==> config.mk <==
export PLATFORM = ihp-sg13g2
export DESIGN_NAME = packet_source_flat
export DESIGN_NICKNAME = d
export VERILOG_FILES = /design/src/rtl/packet_source_pkg.sv /design/src/rtl/packet_source_if.sv /design/src/rtl/packet_source_src_lane.sv /design/src/rtl/packet_source.sv /design/src/flat_wrapper.sv
export SDC_FILE = /design/constraint.sdc
export NUM_CORES = 1
export LEC_CHECK = 0
export BUFFER_PORTS_ARGS = -buffer_cell sg13g2_buf_2
export CAP_MARGIN = 10
export CORE_ASPECT_RATIO = 0.8
export CORE_MARGIN = 25
export CORE_UTILIZATION = 55
export DETAILED_ROUTE_END_ITERATION = 10
export GPL_TIMING_DRIVEN = 0
export PLACE_DENSITY_LB_ADDON = 0.1
export SYNTH_ARGS = -nofsm -noshare
export SYNTH_HDL_FRONTEND = slang
export SYNTH_SLANG_ARGS = --single-unit
==> constraint.sdc <==
create_clock -name clk -period 3.4 [get_ports clk]
set_input_delay 0.68 -clock clk [delete_from_list [all_inputs] [get_ports clk]]
set_output_delay 0.68 -clock clk [all_outputs]
set_load 0.005 [all_outputs]
==> src/rtl/packet_source_pkg.sv <==
// Shared types and constants for the packet_source traffic generator.
// Holds the FSM state enum, lane-id width helper and LFSR constants (used only with THROTTLE_EN).
package packet_source_pkg;

    typedef enum logic [1:0] {
        ST_IDLE  = 2'd0,
        ST_RUN   = 2'd1,
        ST_DRAIN = 2'd2,
        ST_DONE  = 2'd3
    } state_t;

    // Lane-id field width carried in the upper data bits; at least 1 bit even for a single lane.
    function automatic int lid_width(input int num_reqs);
        return (num_reqs > 1) ? $clog2(num_reqs) : 1;
    endfunction

    localparam logic [15:0] LFSR_SEED = 16'hACE1;
    // Fibonacci taps 16,14,13,11 -> state bits 15,13,12,10
    localparam logic [15:0] LFSR_TAPS = 16'hB400;

endpackage

==> src/rtl/packet_source_if.sv <==
// Push-side bundle between packet_source and the FIFO/DWRR harness.
// master = packet_source, slave = harness/testbench driving control and grants.
interface packet_source_if #(
    parameter int NUM_REQS = 4,
    parameter int WIDTH    = 8,
    parameter int CNTW     = 8
);
    logic                      go;
    logic [NUM_REQS-1:0]       lane_en;
    logic [CNTW-1:0]           pkt_count;
    logic [CNTW-1:0]           magic_idx;
    logic [NUM_REQS-1:0]       gnt;
    logic [NUM_REQS-1:0]       push;
    logic [NUM_REQS*WIDTH-1:0] flat_data_out;
    logic                      start;
    logic                      busy;
    logic                      done;
    logic                      err;

    modport master (
        input  go, lane_en, pkt_count, magic_idx, gnt,
        output push, flat_data_out, start, busy, done, err
    );

    modport slave (
        output go, lane_en, pkt_count, magic_idx, gnt,
        input  push, flat_data_out, start, busy, done, err
    );
endinterface

==> src/rtl/packet_source_src_lane.sv <==
// One generator lane: sequence counter, mirrored FIFO occupancy, eligibility and data formatting.
// Latency: push is combinational from registered state, first push the cycle after clear.
// Backpressure: never pushes when mirrored occupancy == DEPTH; THROTTLE_EN adds an LFSR push gate.
module src_lane
    import packet_source_pkg::*;
#(
    parameter int NUM_REQS = 4,
    parameter int WIDTH    = 8,
    parameter int DEPTH    = 8,
    parameter int CNTW     = 8,
    parameter int LANE_ID  = 0
) (
    input  logic             clk,
    input  logic             rst,
    input  logic             i_clr,
    input  logic             i_run,
    input  logic             i_en,
    input  logic             i_gnt,
    input  logic             i_armed,
    input  logic [CNTW-1:0]  i_pkt_count,
    input  logic [CNTW-1:0]  i_magic_idx,
    output logic             o_push,
    output logic [WIDTH-1:0] o_dat,
    output logic             o_start,
    output logic             o_gen_done,
    output logic             o_occ_zero,
    output logic             o_underflow
);
    localparam int  LIDW     = lid_width(NUM_REQS);
    localparam int  SEQW     = WIDTH - LIDW;
    localparam int  OCCW     = $clog2(DEPTH) + 1;
    localparam bit  IS_MAGIC = (LANE_ID == 0);

    logic [CNTW-1:0]  r_seq;
    logic [OCCW-1:0]  r_occ;
    logic             w_elig;
    logic             w_push;
    logic [SEQW-1:0]  w_seq_low;

    // Uses registered occupancy only, so a same-cycle grant cannot unblock a full lane.
    assign w_elig = i_run & i_en & (r_seq < i_pkt_count) & (r_occ < OCCW'(DEPTH));

`ifdef THROTTLE_EN
    logic [15:0] r_lfsr;

    always_ff @(posedge clk or negedge rst) begin
        if (!rst) begin
            r_lfsr <= LFSR_SEED + 16'(LANE_ID);
        end else begin
            r_lfsr <= {r_lfsr[14:0], ^(r_lfsr & LFSR_TAPS)};
        end
    end

    assign w_push = w_elig & r_lfsr[0];
`else
    assign w_push = w_elig;
`endif

    assign w_seq_low   = SEQW'(r_seq);
    assign o_push      = w_push;
    assign o_dat       = w_push ? {LIDW'(LANE_ID), w_seq_low} : '0;
    assign o_start     = IS_MAGIC & w_push & (r_seq == i_magic_idx) & i_armed;
    assign o_gen_done  = ~i_en | (r_seq >= i_pkt_count);
    assign o_occ_zero  = (r_occ == '0);
    assign o_underflow = i_gnt & (r_occ == '0);

    always_ff @(posedge clk or negedge rst) begin
        if (!rst) begin
            r_seq <= '0;
            r_occ <= '0;
        end else if (i_clr) begin
            r_seq <= '0;
            r_occ <= '0;
        end else begin
            if (w_push) begin
                r_seq <= r_seq + 1'b1;
            end
            // A grant on an empty lane is an error upstream; hold at zero rather than wrap.
            case ({w_push, i_gnt})
                2'b10:   r_occ <= r_occ + 1'b1;
                2'b01:   r_occ <= (r_occ == '0) ? r_occ : r_occ - 1'b1;
                default: r_occ <= r_occ;
            endcase
        end
    end

endmodule

==> src/rtl/packet_source.sv <==
// Sequence-tagged packet generator for NUM_REQS FIFO lanes with one magic (start) packet per run.
// Latency: go sampled at t -> busy and first push at t+1; done the cycle after all occupancies hit 0.
// Backpressure: per-lane occupancy mirrored from grants; optional THROTTLE_EN LFSR gating of pushes.
module packet_source
    import packet_source_pkg::*;
#(
    parameter int NUM_REQS = 4,
    parameter int WIDTH    = 8,
    parameter int DEPTH    = 8,
    parameter int CNTW     = 8
) (
    input  logic              clk,
    input  logic              rst,
    packet_source_if.master   bus
);
    state_t                    r_state;
    logic                      r_busy;
    logic                      r_done;
    logic                      r_err;
    logic                      r_magic_sent;
    logic [NUM_REQS-1:0]       r_lane_en;
    logic [CNTW-1:0]           r_pkt_count;
    logic [CNTW-1:0]           r_magic_idx;

    logic                      w_clr;
    logic                      w_run;
    logic                      w_start;
    logic [NUM_REQS-1:0]       w_push;
    logic [NUM_REQS-1:0]       w_start_lane;
    logic [NUM_REQS-1:0]       w_gen_done;
    logic [NUM_REQS-1:0]       w_occ_zero;
    logic [NUM_REQS-1:0]       w_underflow;
    logic [NUM_REQS*WIDTH-1:0] w_flat;

    assign w_clr = (r_state == ST_IDLE) & bus.go;
    assign w_run = (r_state == ST_RUN);

    for (genvar i = 0; i < NUM_REQS; i++) begin : g_lane
        src_lane #(
            .NUM_REQS (NUM_REQS),
            .WIDTH    (WIDTH),
            .DEPTH    (DEPTH),
            .CNTW     (CNTW),
            .LANE_ID  (i)
        ) u_lane (
            .clk         (clk),
            .rst         (rst),
            .i_clr       (w_clr),
            .i_run       (w_run),
            .i_en        (r_lane_en[i]),
            .i_gnt       (bus.gnt[i]),
            .i_armed     (~r_magic_sent),
            .i_pkt_count (r_pkt_count),
            .i_magic_idx (r_magic_idx),
            .o_push      (w_push[i]),
            .o_dat       (w_flat[i*WIDTH +: WIDTH]),
            .o_start     (w_start_lane[i]),
            .o_gen_done  (w_gen_done[i]),
            .o_occ_zero  (w_occ_zero[i]),
            .o_underflow (w_underflow[i])
        );
    end

    // Only lane 0 can raise its start bit; the OR just collapses the vector.
    assign w_start = |w_start_lane;

    always_ff @(posedge clk or negedge rst) begin
        if (!rst) begin
            r_state      <= ST_IDLE;
            r_busy       <= 1'b0;
            r_done       <= 1'b0;
            r_err        <= 1'b0;
            r_magic_sent <= 1'b0;
            r_lane_en    <= '0;
            r_pkt_count  <= '0;
            r_magic_idx  <= '0;
        end else begin
            if (|w_underflow) begin
                r_err <= 1'b1;
            end
            case (r_state)
                ST_IDLE: begin
                    if (bus.go) begin
                        r_state      <= ST_RUN;
                        r_busy       <= 1'b1;
                        r_magic_sent <= 1'b0;
                        r_lane_en    <= bus.lane_en;
                        r_pkt_count  <= bus.pkt_count;
                        r_magic_idx  <= bus.magic_idx;
                    end
                end
                ST_RUN: begin
                    if (w_start) begin
                        r_magic_sent <= 1'b1;
                    end
                    if (&w_gen_done) begin
                        r_state <= ST_DRAIN;
                    end
                end
                ST_DRAIN: begin
                    if (&w_occ_zero) begin
                        r_state <= ST_DONE;
                        r_busy  <= 1'b0;
                        r_done  <= 1'b1;
                    end
                end
                ST_DONE: begin
                    if (!bus.go) begin
                        r_state <= ST_IDLE;
                        r_done  <= 1'b0;
                    end
                end
                default: r_state <= ST_IDLE;
            endcase
        end
    end

    assign bus.push          = w_push;
    assign bus.flat_data_out = w_flat;
    assign bus.start         = w_start;
    assign bus.busy          = r_busy;
    assign bus.done          = r_done;
    assign bus.err           = r_err;

endmodule

==> src/flat_wrapper.sv <==
// flat-port wrapper written by rule: the top's interface ports become plain ports
module packet_source_flat import packet_source_pkg::*;
#(
    parameter int NUM_REQS = 4,
    parameter int WIDTH    = 8,
    parameter int DEPTH    = 8,
    parameter int CNTW     = 8
)
  (clk, rst, bus_go, bus_lane_en, bus_pkt_count, bus_magic_idx, bus_gnt, bus_push, bus_flat_data_out, bus_start, bus_busy, bus_done, bus_err);
  packet_source_if #(.NUM_REQS(NUM_REQS), .WIDTH(WIDTH), .CNTW(CNTW)) bus_i ();
  input  logic clk;
  input  logic rst;
  input wire logic [$bits(bus_i.go)-1:0] bus_go;
  input wire logic [$bits(bus_i.lane_en)-1:0] bus_lane_en;
  input wire logic [$bits(bus_i.pkt_count)-1:0] bus_pkt_count;
  input wire logic [$bits(bus_i.magic_idx)-1:0] bus_magic_idx;
  input wire logic [$bits(bus_i.gnt)-1:0] bus_gnt;
  output wire logic [$bits(bus_i.push)-1:0] bus_push;
  output wire logic [$bits(bus_i.flat_data_out)-1:0] bus_flat_data_out;
  output wire logic [$bits(bus_i.start)-1:0] bus_start;
  output wire logic [$bits(bus_i.busy)-1:0] bus_busy;
  output wire logic [$bits(bus_i.done)-1:0] bus_done;
  output wire logic [$bits(bus_i.err)-1:0] bus_err;
  assign bus_i.go = bus_go;
  assign bus_i.lane_en = bus_lane_en;
  assign bus_i.pkt_count = bus_pkt_count;
  assign bus_i.magic_idx = bus_magic_idx;
  assign bus_i.gnt = bus_gnt;
  assign bus_push = bus_i.push;
  assign bus_flat_data_out = bus_i.flat_data_out;
  assign bus_start = bus_i.start;
  assign bus_busy = bus_i.busy;
  assign bus_done = bus_i.done;
  assign bus_err = bus_i.err;
  packet_source #(.NUM_REQS(NUM_REQS), .WIDTH(WIDTH), .DEPTH(DEPTH), .CNTW(CNTW)) u_core (.clk(clk), .rst(rst), .bus(bus_i));
endmodule
# Word level (Yosys, flattened, before mapping)
# Index checks and enable logic that the tools add are counted.
# op_classes
mux	38
reduce_logical	28
n_eq_ne	21
bitwise	28
addsub	12
order_cmp	12
# op_table
operator	count
2-to-1 mux 8 bit	10
adder 8 x 1 -> 8 bit, second input constant	4
greater-or-equal comparator 8 bit	4
< comparator 8 bit	4
2-to-1 mux 4 bit	8
one-hot mux 4 bit (2 select lines)	4
AND 1 bit	19
adder 4 x 1 -> 4 bit, second input constant	4
zero test 4 bit	4
< comparator 4 bit, second input constant	4
subtractor 4 x 1 -> 4 bit, second input constant	4
nonzero test 2 bit	7
== test 2 bit, second input constant	6
AND reduction 4 bit	3
nonzero test 3 bit	4
== test 2 x 1 -> 1 bit, second input constant	5
AND reduction 2 bit	5
inequality test 3 x 2 -> 1 bit, second input constant	3
AND reduction 3 bit	3
== test 8 bit	1
2-to-1 mux 2 bit	4
one-hot mux 2 bit (4 select lines)	1
2-to-1 mux 7 bit	1
2-to-1 mux 1 bit	6
9 further kinds	21
# totals
inputBits	27
reg_bits	74
out_inout_bits	40
wordCells	155

# Logic depth before layout (Yosys ltp)
# Gate-level depths: netlist of run 1.
# logic_depth
ltp_word	8
depth_mapped	11

# By module
# A second synthesis of run 1 with hierarchy kept.
# unflattened
cells_unflattened	554
area_unflattened_um2	8696.2
# modules_own_cells
mod	instances	seq_area_each_um2	cells_each	area_each_um2
src_lane at u_core.g_lane[1].u_lane ...	3	587.9	119	1651.1
packet_source	1	1273.7	74	2004.9
src_lane at u_core.g_lane[0].u_lane	1	587.9	123	1738.1

# Least setup slack after synthesis of run 1
# Ideal clock, no wire load.
# synth_path
path_type	register to output
start	reg u_core.r_state[0]
end	out bus_flat_data_out[1]
path_stages_with_launch	10
arrival_ns	1.023
path_buffers	3
required_time_ns	2.720
slack_ns	1.697
cell_sequence	dfrbpq_1 buf_8 nor2b_2 and3_1 and4_1 a22oi_1 buf_4 nor2_2 buf_8 and2_1
# synth_between
elab_chain_len	5
# synth_rtl
item	line	source
start, declared	packet_source.sv:16	state_t r_state;
start signal, assigned	packet_source.sv:69	r_state <= ST_IDLE;
start signal, assigned	packet_source.sv:84	r_state <= ST_RUN;
start signal, assigned	packet_source.sv:97	r_state <= ST_DRAIN;
== test 2 x 1 -> 1 bit	packet_source.sv:36	assign w_run = (r_state == ST_RUN);
AND 1 bit (3 in a row)	packet_source_src_lane.sv:41	assign w_elig = i_run & i_en & (r_seq < i_pkt_count) & (r_occ < OCCW'(DEPTH));
named net u_core.g_lane[0].u_lane.o_push	packet_source_src_lane.sv:22	output logic o_push,
2-to-1 mux 6 bit	packet_source_src_lane.sv:61	assign o_dat = w_push ? {LIDW'(LANE_ID), w_seq_low} : '0;
end, declared	flat_wrapper.sv:19	output wire logic [$bits(bus_i.flat_data_out)-1:0] bus_flat_data_out;
# The timed path passes the listed nets, and every way through them passes these cells.

# Worst setup path in the final report of run 1
# layout_path
start	reg u_core.r_pkt_count[2]
end	out bus_start
# layout_between
elab_chain_len	5
# layout_rtl
item	line	source
start, declared	packet_source.sv:22	logic [CNTW-1:0] r_pkt_count;
start signal, assigned	packet_source.sv:88	r_pkt_count <= bus.pkt_count;
< comparator 8 bit	packet_source_src_lane.sv:41	
AND 1 bit (2 in a row)	packet_source_src_lane.sv:41	
AND 1 bit (2 in a row)	packet_source_src_lane.sv:62	assign o_start = IS_MAGIC & w_push & (r_seq == i_magic_idx) & i_armed;
end, declared	flat_wrapper.sv:20	output wire logic [$bits(bus_i.start)-1:0] bus_start;
# Every way passes these cells.

==> flow_metrics.py, run 1 <==
metrics = {
    "floorplan": {
        "initial_cell_density_of_the_core_pct": 57.9,
        "fp.dieH_um": 161,
        "nWellTaps": 0,
        "row_count": 28,
        "core_area_mm2": 0.0146,
        "floorplan.die.width_um": 189,
        "fp.dieArea_mm2": 0.0304,
        "ios": 67,
    },
    "synthesis": {
        "yosys_register_bits": 74,
        "synth.distinct_cells": 37,
        "synth-seq-area-share_pct": 42.8,
        "syn-instance-count": 543,
        "synthesis.yosys.warnings": 1,
        "synth.cell_area_mm2": 0.00848,
        "avg_synthesized_cell_area_um2": 15.6,
    },
    "global_route": {
        "grt.metal2_usage_pct": 20.0,
        "grt_antenna_before_repair": 0,
        "grt.metal4_usage_pct": 0.423,
        "grt_pass1_wl_um": 29400,
        "use_metal3_pct": 14.1,
        "grt_pass1_vias": 4301,
        "globalRouteTotalUtil_pct": 8.46,
        "overflow": 0,
        "grt_start_max_net_pins": 17,
        "global_route.peak_usage_layer": "Metal2",
    },
    "final_layout": {
        "num-fill-cells": 750,
        "fin_area_mm2": 0.00973,
        "design.final.nets": 688,
        "commonest_cells_after_routing_fill_and_taps_aside": "74 x sg13g2_dfrbpq_1, 67 x sg13g2_buf_2, 62 x sg13g2_buf_1, 61 x sg13g2_nor2_1, 41 x sg13g2_inv_1",
        "drive_above_1_share_pct": 17.4,
        "layout.cells.most_common": "sg13g2_dfrbpq_1",
        "antenna_cells_inserted": 0,
        "layout-area-overhead-vs-synth_pct": 14.8,
    },
    "cts": {
        "cts.root.buffer_cell": "sg13g2_buf_4",
        "htree_num_levels": 4,
        "tritoncts.num_buffers": 17,
        "clock_tree_from_tritoncts": "built",
        "worst_skew_pair.late_latency_ns": 0.34,
        "cts_max_path_buffers": 2,
        "clk_transition_reported_paths_ns": 0.03,
        "cts.sink_count": 74,
        "post-cts-setup-buffers": 0,
        "hold_buffers": 0,
        "cts_resized": 0,
    },
    "run": {
        "max_cap_viol_count": 0,
    },
    "setup_path": {
        "critical_path.max_fanout": 8,
        "worst_ep_arrival_time_ns": 2.08,
        "cp_data_required_time_ns": 2.72,
        "start_kind": "flip-flop",
        "setup_crit_path_kind": "flip-flop to output port",
        "critPathCaptureType": "output port",
    },
    "sta": {
        "finalSetupViolations": 0,
        "worst_hold_slack_ns": 0.298,
        "fin_worst_skew_ns": 0.00960,
        "unrepaired_setup_endpoints_after_global_routing": "false",
        "hold_viol_final": 0,
        "timing.max_slew.rel_slack_pct": 82.0,
        "fmax_mhz": 363,
        "timing.final.crit_share_pct": 81.0,
        "timing.final.max_slew_violations": 0,
        "drv_fanout": 1,
        "max_slew.worst_pin.slew_ns": 0.451,
        "fin_crit_ns": 2.76,
        "fin_setup_tns_ns": 0,
    },
    "pwr": {
        "power.density_cell_area_mw_per_mm2": 399,
        "design_power_total_w": 0.00388,
        "leakage_nw": 360,
        "irDropWorstVdd_mv": 3.96,
    },
    "drt": {
        "drt.antenna.violating_nets": 0,
        "drt-wirelength-per-cell_um": 27.9,
        "wl_um": 18600,
        "vias": 4145,
        "drtPass1Iterations": 5,
        "detail_route.iter0.violations": 239,
        "post_route_drc_violation_count": 0,
        "vias_per_cell": 6.23,
    },
    "placed_design": {
        "buffer_ports.inserted": 61,
        "place.gp.congestion": 0.530,
        "hpwl_um": 14400,
        "dpl-instance-area_mm2": 0.00931,
    },
    "status": {
        "violations": "fanout limit",
        "status": "finished, violations left",
    },
    "min_path": {
        "worstHoldPathType": "flip-flop to flip-flop",
    },
}
[state kept, by name, indices dropped and copies added (netlist names)]
signal and cells:
u_core.r_lane_en 4, u_core.bus.err 1, u_core.bus.done 1, u_core.g_lane.u_lane.r_occ 16, u_core.bus.busy 1, u_core.r_magic_sent 1
u_core.r_pkt_count 8, u_core.r_magic_idx 8, u_core.g_lane.u_lane.r_seq 32, u_core.r_state 2
[logic make-up after synthesis]
kind of cell              after synthesis  share of synthesized area [%]
other                                   1                         0.0856
buffers and inverters                  84                           8.95
xor gates and xnor gates               37                           6.34
DFF                                    74                           42.8
and+or+nand+nor                       230                           24.5
muxes                                  31                           6.66
AOI/OAI and AO/OA                      86                           10.7
[routing by layer]
metal | vias to the layer above | wire (µm) | part of all wire [%]
Metal5 | - | 0 | 0
Metal4 | 0 | 706 | 3.8
Metal3 | 126 | 8900 | 48
Metal2 | 1899 | 8950 | 48
Metal1 | 2120 | - | -
[critical path, cell delays in order (launching register included)]
cell and delay, ns:
sg13g2_dfrbpq_1 0.19, sg13g2_buf_8 0.08, sg13g2_buf_1 0.24, sg13g2_nor2_2 0.15, sg13g2_a221oi_1 0.16, sg13g2_and4_1 0.18, sg13g2_a22oi_1 0.07, sg13g2_buf_4 0.11
sg13g2_buf_8 0.08, sg13g2_buf_1 0.16, sg13g2_nor3_1 0.19, sg13g2_buf_2 0.13
[path summary, 6_finish.rpt]
check,from,endpoint,slack (ns),cells after the start
min in group asynchronous,rst,u_core.g_lane[3].u_lane.r_occ[0],0.68,2
worst max register to register,u_core.r_pkt_count[2],u_core.g_lane[0].u_lane.r_occ[0],1.42,12
worst min-delay path,u_core.g_lane[3].u_lane.r_seq[7],u_core.g_lane[3].u_lane.r_seq[7],0.30,2
max in group asynchronous,rst,u_core.g_lane[0].u_lane.r_occ[3],2.05,4
worst max-delay path,u_core.r_pkt_count[2],bus_start,0.64,11
worst min register to register,u_core.g_lane[3].u_lane.r_seq[7],u_core.g_lane[3].u_lane.r_seq[7],0.30,2
[synthesized netlist by cell type]
cell type / count / share of area (%)
sg13g2_nor2b_2: 1 / 0.15
sg13g2_and2_1: 22 / 2.4
sg13g2_nor2_1: 61 / 5.2
sg13g2_nor3_2: 1 / 0.19
sg13g2_nand3b_1: 1 / 0.15
sg13g2_or2_1: 4 / 0.43
sg13g2_buf_2: 6 / 0.64
sg13g2_and4_1: 4 / 0.68
sg13g2_nand2_1: 23 / 2.0
sg13g2_a21oi_2: 4 / 0.68
sg13g2_nor3_1: 27 / 2.9
sg13g2_nor4_1: 9 / 1.2
sg13g2_a22oi_1: 12 / 1.5
sg13g2_a21o_1: 12 / 1.8
sg13g2_xor2_1: 2 / 0.34
sg13g2_mux2_2: 1 / 0.24
sg13g2_a21oi_1: 15 / 1.6
sg13g2_buf_4: 6 / 1.0
sg13g2_buf_1: 27 / 2.3
sg13g2_and3_1: 3 / 0.45
sg13g2_mux2_1: 30 / 6.4
sg13g2_nand3_1: 11 / 1.2
sg13g2_or4_1: 1 / 0.17
sg13g2_nor4_2: 3 / 0.77
sg13g2_xnor2_1: 35 / 6.0
sg13g2_inv_8: 1 / 0.21
sg13g2_nand2b_2: 2 / 0.34
sg13g2_nor2_2: 4 / 0.51
sg13g2_a221oi_1: 7 / 1.2
sg13g2_buf_8: 9 / 2.5
sg13g2_o21ai_1: 36 / 3.9
sg13g2_nand4_1: 11 / 1.4
sg13g2_nand2b_1: 20 / 2.1
sg13g2_dfrbpq_1: 74 / 43
sg13g2_nor2b_1: 22 / 2.4
sg13g2_inv_1: 35 / 2.2
sg13g2_tielo: 1 / 0.086
[final cells by class]
| type | instances | area, µm² | share of cell area (%) |
|---|---|---|---|
| Clock inverter | 6 | 32.7 | 0.336 |
| Timing Repair Buffer | 96 | 807 | 8.30 |
| Buffer | 48 | 550 | 5.65 |
| Clock buffer | 17 | 392 | 4.03 |
| Inverter | 36 | 209 | 2.14 |
| Sequential cell | 74 | 3630 | 37.3 |
| Tie cell | 4 | 29.0 | 0.298 |
| Multi-Input combinational cell | 384 | 4090 | 42.0 |
[through the flow]
| step | cells | setup WS (ns) | util [%] |
|---|---|---|---|
| 4_1_cts | 665 | 0.628 | 66.5 |
| 6_report | 665 | 0.645 | 66.5 |
| 3_3_place_gp | 607 | 1.46 | 61.9 |
| 2_1_floorplan | 546 | 1.70 | - |
| 3_5_place_dp | 642 | 1.00 | 63.6 |
| 5_1_grt | 665 | 0.444 | 66.5 |
[where the power goes]
group,switching [W],total (W),internal [W]
clock network,0.000242,0.000602,0.000360
registers,0.000150,0.00171,0.00156
logic,0.000802,0.00157,0.000765
Power figures use the tool's default switching activity.
==> run 2: changes to the inputs <==
--- a/config.mk
+++ b/config.mk
@@ -5,6 +5,7 @@
 export SDC_FILE = /design/constraint.sdc
 export NUM_CORES = 1
 export LEC_CHECK = 0
+export ABC_AREA = 1
 export BUFFER_PORTS_ARGS = -buffer_cell sg13g2_buf_2
 export CAP_MARGIN = 10
 export CORE_ASPECT_RATIO = 0.8
==> constraint.sdc (replaced) <==
create_clock -name clk -period 2.7 [get_ports clk]
set_input_delay 0.54 -clock clk [delete_from_list [all_inputs] [get_ports clk]]
set_output_delay 0.54 -clock clk [all_outputs]
set_load 0.005 [all_outputs]
==> run 2 against run 1 <==
Effect of this change:
- the flow still finishes with violations (fanout limit)
- clock power is 26% higher
- core utilization down 1.2 points
- via count shrank 1.1%
- critical path depth grew 3
- critical path type unchanged
==> flow_metrics.py, run 2 <==
metrics = {
    "setup_path": {
        "critPathCaptureType": "output port",
        "r2r-end": "u_core.g_lane[3].u_lane.r_occ[2]",
        "critical_path.endpoint": "bus_push[3]",
        "cpLargestDelayFamily": "buffers and inverters",
        "count_of_buffer_and_inverter_cells_on_the_critical_path": 6,
        "r2r_start": "u_core.r_pkt_count[1]",
        "critical_path.max_fanout": 8,
        "path_cells": "inv_2 -> nor2_1 -> nor2_1 -> nand3_1 -> nand2_2 -> nand2_2 -> nand2_2 -> nand2_2 -> nand3_1 -> buf_8 -> buf_1 -> inv_1 -> buf_1 -> buf_2",
        "setup_crit_path_kind": "flip-flop to output port",
        "timing.critical_path.depth": 14,
        "timing.critical_path.mode_cell": "sg13g2_nand2_2",
        "slowest_delay_ns": 0.27,
        "worst_ep_arrival_time_ns": 1.84,
        "cp_data_required_time_ns": 2.16,
        "crit_path_start": "u_core.r_pkt_count[1]",
        "cp_slowest_cell": "sg13g2_dfrbpq_1",
        "worst-r2r-setup-slack_ns": 0.75,
        "start_kind": "flip-flop",
        "worst_r2r_path_depth": 19,
    },
    "global_route": {
        "grt_pass1_wl_um": 27800,
        "grt_pass1_vias": 4264,
        "overflow": 0,
        "globalRouteTotalUtil_pct": 8.08,
        "grt_antenna_before_repair": 0,
        "grt_start_max_net_pins": 17,
    },
    "cts": {
        "worst_skew_pair.late_latency_ns": 0.34,
        "htree_num_levels": 4,
        "hold_buffers": 0,
        "clk_transition_reported_paths_ns": 0.03,
        "cts_max_path_buffers": 2,
        "cts_resized": 0,
        "cts.root.buffer_cell": "sg13g2_buf_4",
        "cts.sink_count": 74,
        "post-cts-setup-buffers": 0,
        "tritoncts.num_buffers": 17,
        "clock_tree_from_tritoncts": "built",
    },
    "floorplan": {
        "ios": 67,
        "nWellTaps": 0,
        "fp.dieArea_mm2": 0.0298,
        "initial_cell_density_of_the_core_pct": 57.1,
        "floorplan.die.width_um": 187,
        "core_area_mm2": 0.0144,
        "row_count": 28,
        "fp.dieH_um": 159,
    },
    "sta": {
        "unrepaired_setup_endpoints_after_global_routing": "false",
        "fin_worst_skew_ns": 0.00708,
        "timing.final.max_slew_violations": 0,
        "fmax_mhz": 420,
        "finalSetupViolations": 0,
        "hold_viol_final": 0,
        "fin_crit_ns": 2.38,
        "drv_fanout": 1,
        "timing.max_slew.rel_slack_pct": 83.7,
        "fin_setup_tns_ns": 0,
        "timing.final.crit_share_pct": 88.1,
        "max_slew.worst_pin.slew_ns": 0.407,
    },
    "placed_design": {
        "place.gp.congestion": 0.498,
        "dpl-instance-area_mm2": 0.00900,
        "buffer_ports.inserted": 62,
        "hpwl_um": 14300,
    },
    "synthesis": {
        "synthesis.yosys.warnings": 1,
        "yosys_register_bits": 74,
        "synth_top_cells_by_area": "sg13g2_dfrbpq_1 44%, sg13g2_nor2_1 8.7%, sg13g2_nand2_1 8.1%",
        "synth.cell_area_mm2": 0.00824,
        "synthXorXnorAreaFrac_pct": 0.881,
        "yosys_most_used_dff": "sg13g2_dfrbpq_1",
        "yosysMostFrequentCell": "sg13g2_nor2_1",
        "combinational_family_with_the_most_area_after_synthesis": "simple AND/OR/NAND/NOR gates",
        "synth.top_cells.by_count": "99 x sg13g2_nor2_1, 92 x sg13g2_nand2_1, 74 x sg13g2_dfrbpq_1, 72 x sg13g2_inv_1",
        "avg_synthesized_cell_area_um2": 13.7,
        "synthMuxAreaShare_pct": 1.54,
        "synth.distinct_cells": 37,
        "post_synth_and_or_nand_nor_area_fraction_pct": 32.8,
        "post-synth-top-area-fraction_pct": 44.0,
        "synth-seq-area-share_pct": 44.0,
        "syn-instance-count": 601,
        "synth.largest_area_cell": "sg13g2_dfrbpq_1",
        "synth_compound_gate_area_share_pct": 9.68,
    },
    "status": {
        "status": "finished, violations left",
        "violations": "fanout limit",
    },
    "final_layout": {
        "largest_registers": "u_core.g_lane.u_lane.r_seq (32), u_core.g_lane.u_lane.r_occ (16)",
        "design.final.nets": 737,
        "layout-area-overhead-vs-synth_pct": 14.4,
        "antenna_cells_inserted": 0,
        "largest_reg_flops": 32,
        "largest_register": "u_core.g_lane.u_lane.r_seq",
        "fin_area_mm2": 0.00943,
        "layout.cells.most_common": "sg13g2_nor2_1",
        "num-fill-cells": 755,
        "drive_above_1_share_pct": 22.5,
        "fin_util_pct": 65.3,
        "commonest_cells_after_routing_fill_and_taps_aside": "99 x sg13g2_nor2_1, 92 x sg13g2_nand2_1, 78 x sg13g2_inv_1, 74 x sg13g2_dfrbpq_1, 63 x sg13g2_buf_2",
    },
    "pwr": {
        "leakage_nw": 367,
        "power.density_cell_area_mw_per_mm2": 462,
        "irDropWorstVdd_mv": 7.97,
    },
    "drt": {
        "wl_metal4_um": 481,
        "post_route_drc_violation_count": 0,
        "wl_um": 17300,
        "drtPass1Iterations": 4,
        "detail_route.iter0.violations": 282,
        "wl_metal2_um": 8480,
        "dr.max_layer_used": "Metal4",
        "drt-wirelength-per-cell_um": 24.2,
        "metal3_length_um": 8330,
        "vias_per_cell": 5.74,
        "drt.antenna.violating_nets": 0,
        "vias": 4099,
    },
    "run": {
        "max_cap_viol_count": 0,
    },
    "min_path": {
        "worstHoldPathType": "flip-flop to flip-flop",
    },
}
run 2: worst min-delay path by stage:
stage	start	endpoint	slack, ns	cells past startpoint
2_1_floorplan	u_core.r_lane_en[1]	u_core.r_lane_en[1]	0.27	2
3_3_place_gp	u_core.r_lane_en[3]	u_core.r_lane_en[3]	0.29	2
3_5_place_dp	u_core.r_lane_en[2]	u_core.r_lane_en[2]	0.29	2
4_1_cts	u_core.r_lane_en[2]	u_core.r_lane_en[2]	0.30	2
5_1_grt	u_core.r_magic_sent	u_core.r_magic_sent	0.32	2
6_report	u_core.r_lane_en[2]	u_core.r_lane_en[2]	0.30	2
run 2: through the flow:
step | setup WS (ns) | cells | hold slack (ns) | power, W
2_1_floorplan | 1.17 | 604 | 0.269 | 0.00315
3_3_place_gp | 0.923 | 666 | 0.287 | 0.00348
3_5_place_dp | 0.667 | 691 | 0.295 | 0.00360
4_1_cts | 0.292 | 714 | 0.304 | 0.00437
5_1_grt | 0.124 | 714 | 0.323 | 0.00462
6_report | 0.322 | 714 | 0.302 | 0.00435
run 2: final cells by class:
type,count,area (µm²),area share [%]
Buffer,26,339,3.60
Clock buffer,17,392,4.16
Clock inverter,6,32.7,0.346
Inverter,91,566,6.00
Multi-Input combinational cell,409,3700,39.2
Sequential cell,74,3630,38.5
Tie cell,4,29.0,0.308
Timing Repair Buffer,87,744,7.89
run 2: kinds of logic after synthesis:
group,Yosys count
AO/OA/AOI/OAI,80
XOR/XNOR,5
buffers and inverters,117
flip-flops,74
multiplexers,7
other,1
AND/OR/NAND/NOR,317
run 2: per-layer routing:
| layer | up-vias | track usage, % |
|---|---|---|
| Metal1 | 2183 | - |
| Metal2 | 1827 | 19.0 |
| Metal3 | 89 | 13.7 |
| Metal4 | 0 | 0.0734 |
| Metal5 | - | 0 |
run 2: worst reg2reg max path, delay by kind of cell, from the launching register on:
family          cells  stage delay (ns)
flops               1             0.27
buf+inv             5             0.61
simple gates       11             0.74
compound gates      3             0.21
run 2: power breakdown:
part | internal, W | switching, W
registers | 0.00194 | 0.000189
logic | 0.000601 | 0.000861
clock network | 0.000453 | 0.000305
total | 0.00300 | 0.00136
==> run 3: changes to the inputs <==
==> constraint.sdc (replaced) <==
create_clock -name clk -period 2.7 [get_ports clk]
set_input_delay 0 -clock clk [delete_from_list [all_inputs] [get_ports clk]]
set_output_delay 0 -clock clk [all_outputs]
set_load 0.005 [all_outputs]
==> run 3 against run 2 <==
Effect of this change:
- the flow still finishes with violations (fanout limit)
- register-to-register slack is essentially flat
- sequential share of layout area shrank 1.7 points
- cell count grew 3.6%
- design area grew 4.5%
- global-route usage grew 0.17 points
- largest cell class unchanged
- highest routed layer unchanged
==> flow_metrics.py, run 3 (synthesized netlist as in run 2, its figures left out) <==
metrics = {
    "status": {
        "status": "finished, violations left",
        "violations": "fanout limit",
    },
    "sta": {
        "timing.max_slew.rel_slack_pct": 84.2,
        "worst_hold_slack_ns": 0.0414,
        "fin_worst_skew_ns": 0.00711,
        "unrepaired_setup_endpoints_after_global_routing": "false",
        "fin_setup_tns_ns": 0,
        "finalSetupViolations": 0,
        "timing.final.max_slew_violations": 0,
        "drv_fanout": 1,
        "max_slew.worst_pin.slew_ns": 0.396,
        "fin_crit_ns": 1.96,
        "timing.final.crit_share_pct": 72.5,
        "hold_viol_final": 0,
        "fmax_mhz": 511,
    },
    "drt": {
        "vias": 4203,
        "detail_route.iter0.violations": 298,
        "drtPass1Iterations": 4,
        "vias_per_cell": 5.68,
        "dr.max_layer_used": "Metal4",
        "drt.antenna.violating_nets": 0,
        "metal3_length_um": 8310,
        "wl_metal2_um": 8950,
        "post_route_drc_violation_count": 0,
        "wl_metal4_um": 502,
        "wl_um": 17800,
        "drt-wirelength-per-cell_um": 24.0,
    },
    "floorplan": {
        "core_area_mm2": 0.0144,
        "floorplan.die.width_um": 187,
        "initial_cell_density_of_the_core_pct": 57.1,
        "fp.dieArea_mm2": 0.0298,
        "fp.dieH_um": 159,
        "ios": 67,
        "row_count": 28,
        "nWellTaps": 0,
    },
    "setup_path": {
        "crit_path_start": "u_core.r_pkt_count[1]",
        "start_kind": "flip-flop",
        "critPathCaptureType": "flip-flop",
        "r2r_start": "u_core.r_pkt_count[1]",
        "cp_data_required_time_ns": 2.90,
        "critical_path.max_fanout": 8,
        "worst_ep_arrival_time_ns": 2.16,
        "setup_crit_path_kind": "flip-flop to flip-flop",
    },
    "cts": {
        "cts.sink_count": 74,
        "cts.root.buffer_cell": "sg13g2_buf_4",
        "cts_max_path_buffers": 2,
        "tritoncts.num_buffers": 17,
        "htree_num_levels": 4,
        "clock_tree_from_tritoncts": "built",
        "cts_resized": 0,
        "worst_skew_pair.late_latency_ns": 0.34,
        "clk_transition_reported_paths_ns": 0.03,
    },
    "global_route": {
        "grt_antenna_before_repair": 0,
        "globalRouteTotalUtil_pct": 8.24,
        "overflow": 0,
        "grt_pass1_vias": 4353,
        "grt_pass1_wl_um": 28400,
        "grt_start_max_net_pins": 17,
    },
    "final_layout": {
        "commonest_cells_after_routing_fill_and_taps_aside": "99 x sg13g2_nor2_1, 92 x sg13g2_nand2_1, 78 x sg13g2_inv_1, 74 x sg13g2_dfrbpq_1, 63 x sg13g2_buf_2",
        "largest_reg_flops": 32,
        "drive_above_1_share_pct": 21.8,
        "largest_register": "u_core.g_lane.u_lane.r_seq",
        "design.final.nets": 763,
        "layout.cells.most_common": "sg13g2_nor2_1",
        "antenna_cells_inserted": 0,
        "num-fill-cells": 714,
        "layout-area-overhead-vs-synth_pct": 19.6,
        "largest_registers": "u_core.g_lane.u_lane.r_seq (32), u_core.g_lane.u_lane.r_occ (16)",
    },
    "pwr": {
        "power.density_cell_area_mw_per_mm2": 445,
        "irDropWorstVdd_mv": 8.60,
        "leakage_nw": 351,
    },
    "min_path": {
        "worstHoldPathType": "input pin to flip-flop",
        "hp-start": "bus_gnt[2]",
    },
    "run": {
        "max_cap_viol_count": 0,
    },
    "placed_design": {
        "hpwl_um": 14300,
        "place.gp.congestion": 0.498,
        "buffer_ports.inserted": 62,
    },
}
[run 3: changes by cell type in the layout (fill, tap and decap cells not counted), sizes merged]
cell / change
dlygate4sd3: +26
[run 3: timing repair]
action | in CTS | in global routing
hold buffers | 26 | 0
endpoints found under the hold margin | 28 | 0
setup buffers | 0 | 0
[run 3: cell type report]
type / instances / area (µm²) / share of cell area, %
Clock inverter: 6 / 32.7 / 0.331
Inverter: 91 / 566 / 5.75
Timing Repair Buffer: 113 / 1170 / 11.9
Tie cell: 4 / 29.0 / 0.295
Buffer: 26 / 339 / 3.44
Clock buffer: 17 / 392 / 3.98
Sequential cell: 74 / 3630 / 36.8
Multi-Input combinational cell: 409 / 3700 / 37.6
[run 3: worst max-delay path, stage by stage (launching register included)]
cell,delay [ns]
sg13g2_dfrbpq_1,0.28
sg13g2_inv_2,0.11
sg13g2_nor2_1,0.08
sg13g2_nor2_1,0.05
sg13g2_nand3_1,0.05
sg13g2_nand2_2,0.07
sg13g2_nand2_2,0.04
sg13g2_nand2_2,0.05
sg13g2_nand2_2,0.04
sg13g2_nand3_1,0.10
sg13g2_buf_8,0.11
sg13g2_buf_1,0.16
sg13g2_inv_1,0.18
sg13g2_a21oi_1,0.11
sg13g2_nand2_2,0.08
sg13g2_inv_2,0.04
sg13g2_nor2_2,0.09
sg13g2_o21ai_1,0.06
sg13g2_nand2b_1,0.09
sg13g2_o21ai_1,0.04
[run 3: metrics by stage]
stage               area [µm²]  setup slack (ns)  utilization, %  total power [W]  cells
detailed placement        9000             0.758            62.4          0.00360    691
CTS                       9850             0.733            68.3          0.00439    740
global route              9850             0.540            68.3          0.00464    740
finish                    9850             0.741            68.3          0.00438    740
global placement          8820              1.06            61.1          0.00348    666
floorplan                 8260              1.25               -          0.00315    604
[run 3: layer usage]
layer	up-vias	GRT usage (%)
Metal5	-	0
Metal2	1877	19.8
Metal3	93	13.7
Metal4	0	0.132
Metal1	2233	-
[run 3: final timing paths]
path / end / slack [ns] / depth (start not counted)
max: u_core.g_lane[3].u_lane.r_occ[2] / 0.74 / 19
min: u_core.g_lane[2].u_lane.r_occ[0] / 0.04 / 5
max reg2reg: u_core.g_lane[3].u_lane.r_occ[2] / 0.74 / 19
min reg2reg: u_core.r_lane_en[3] / 0.30 / 2
max in group asynchronous: u_core.g_lane[1].u_lane.r_seq[0] / 1.76 / 5
min in group asynchronous: u_core.g_lane[0].u_lane.r_occ[2] / 0.34 / 3
[run 3: power breakdown]
group / internal [W] / switching (W)
logic: 0.000620 / 0.000870
clock network: 0.000453 / 0.000307
registers: 0.00194 / 0.000188
total: 0.00302 / 0.00137
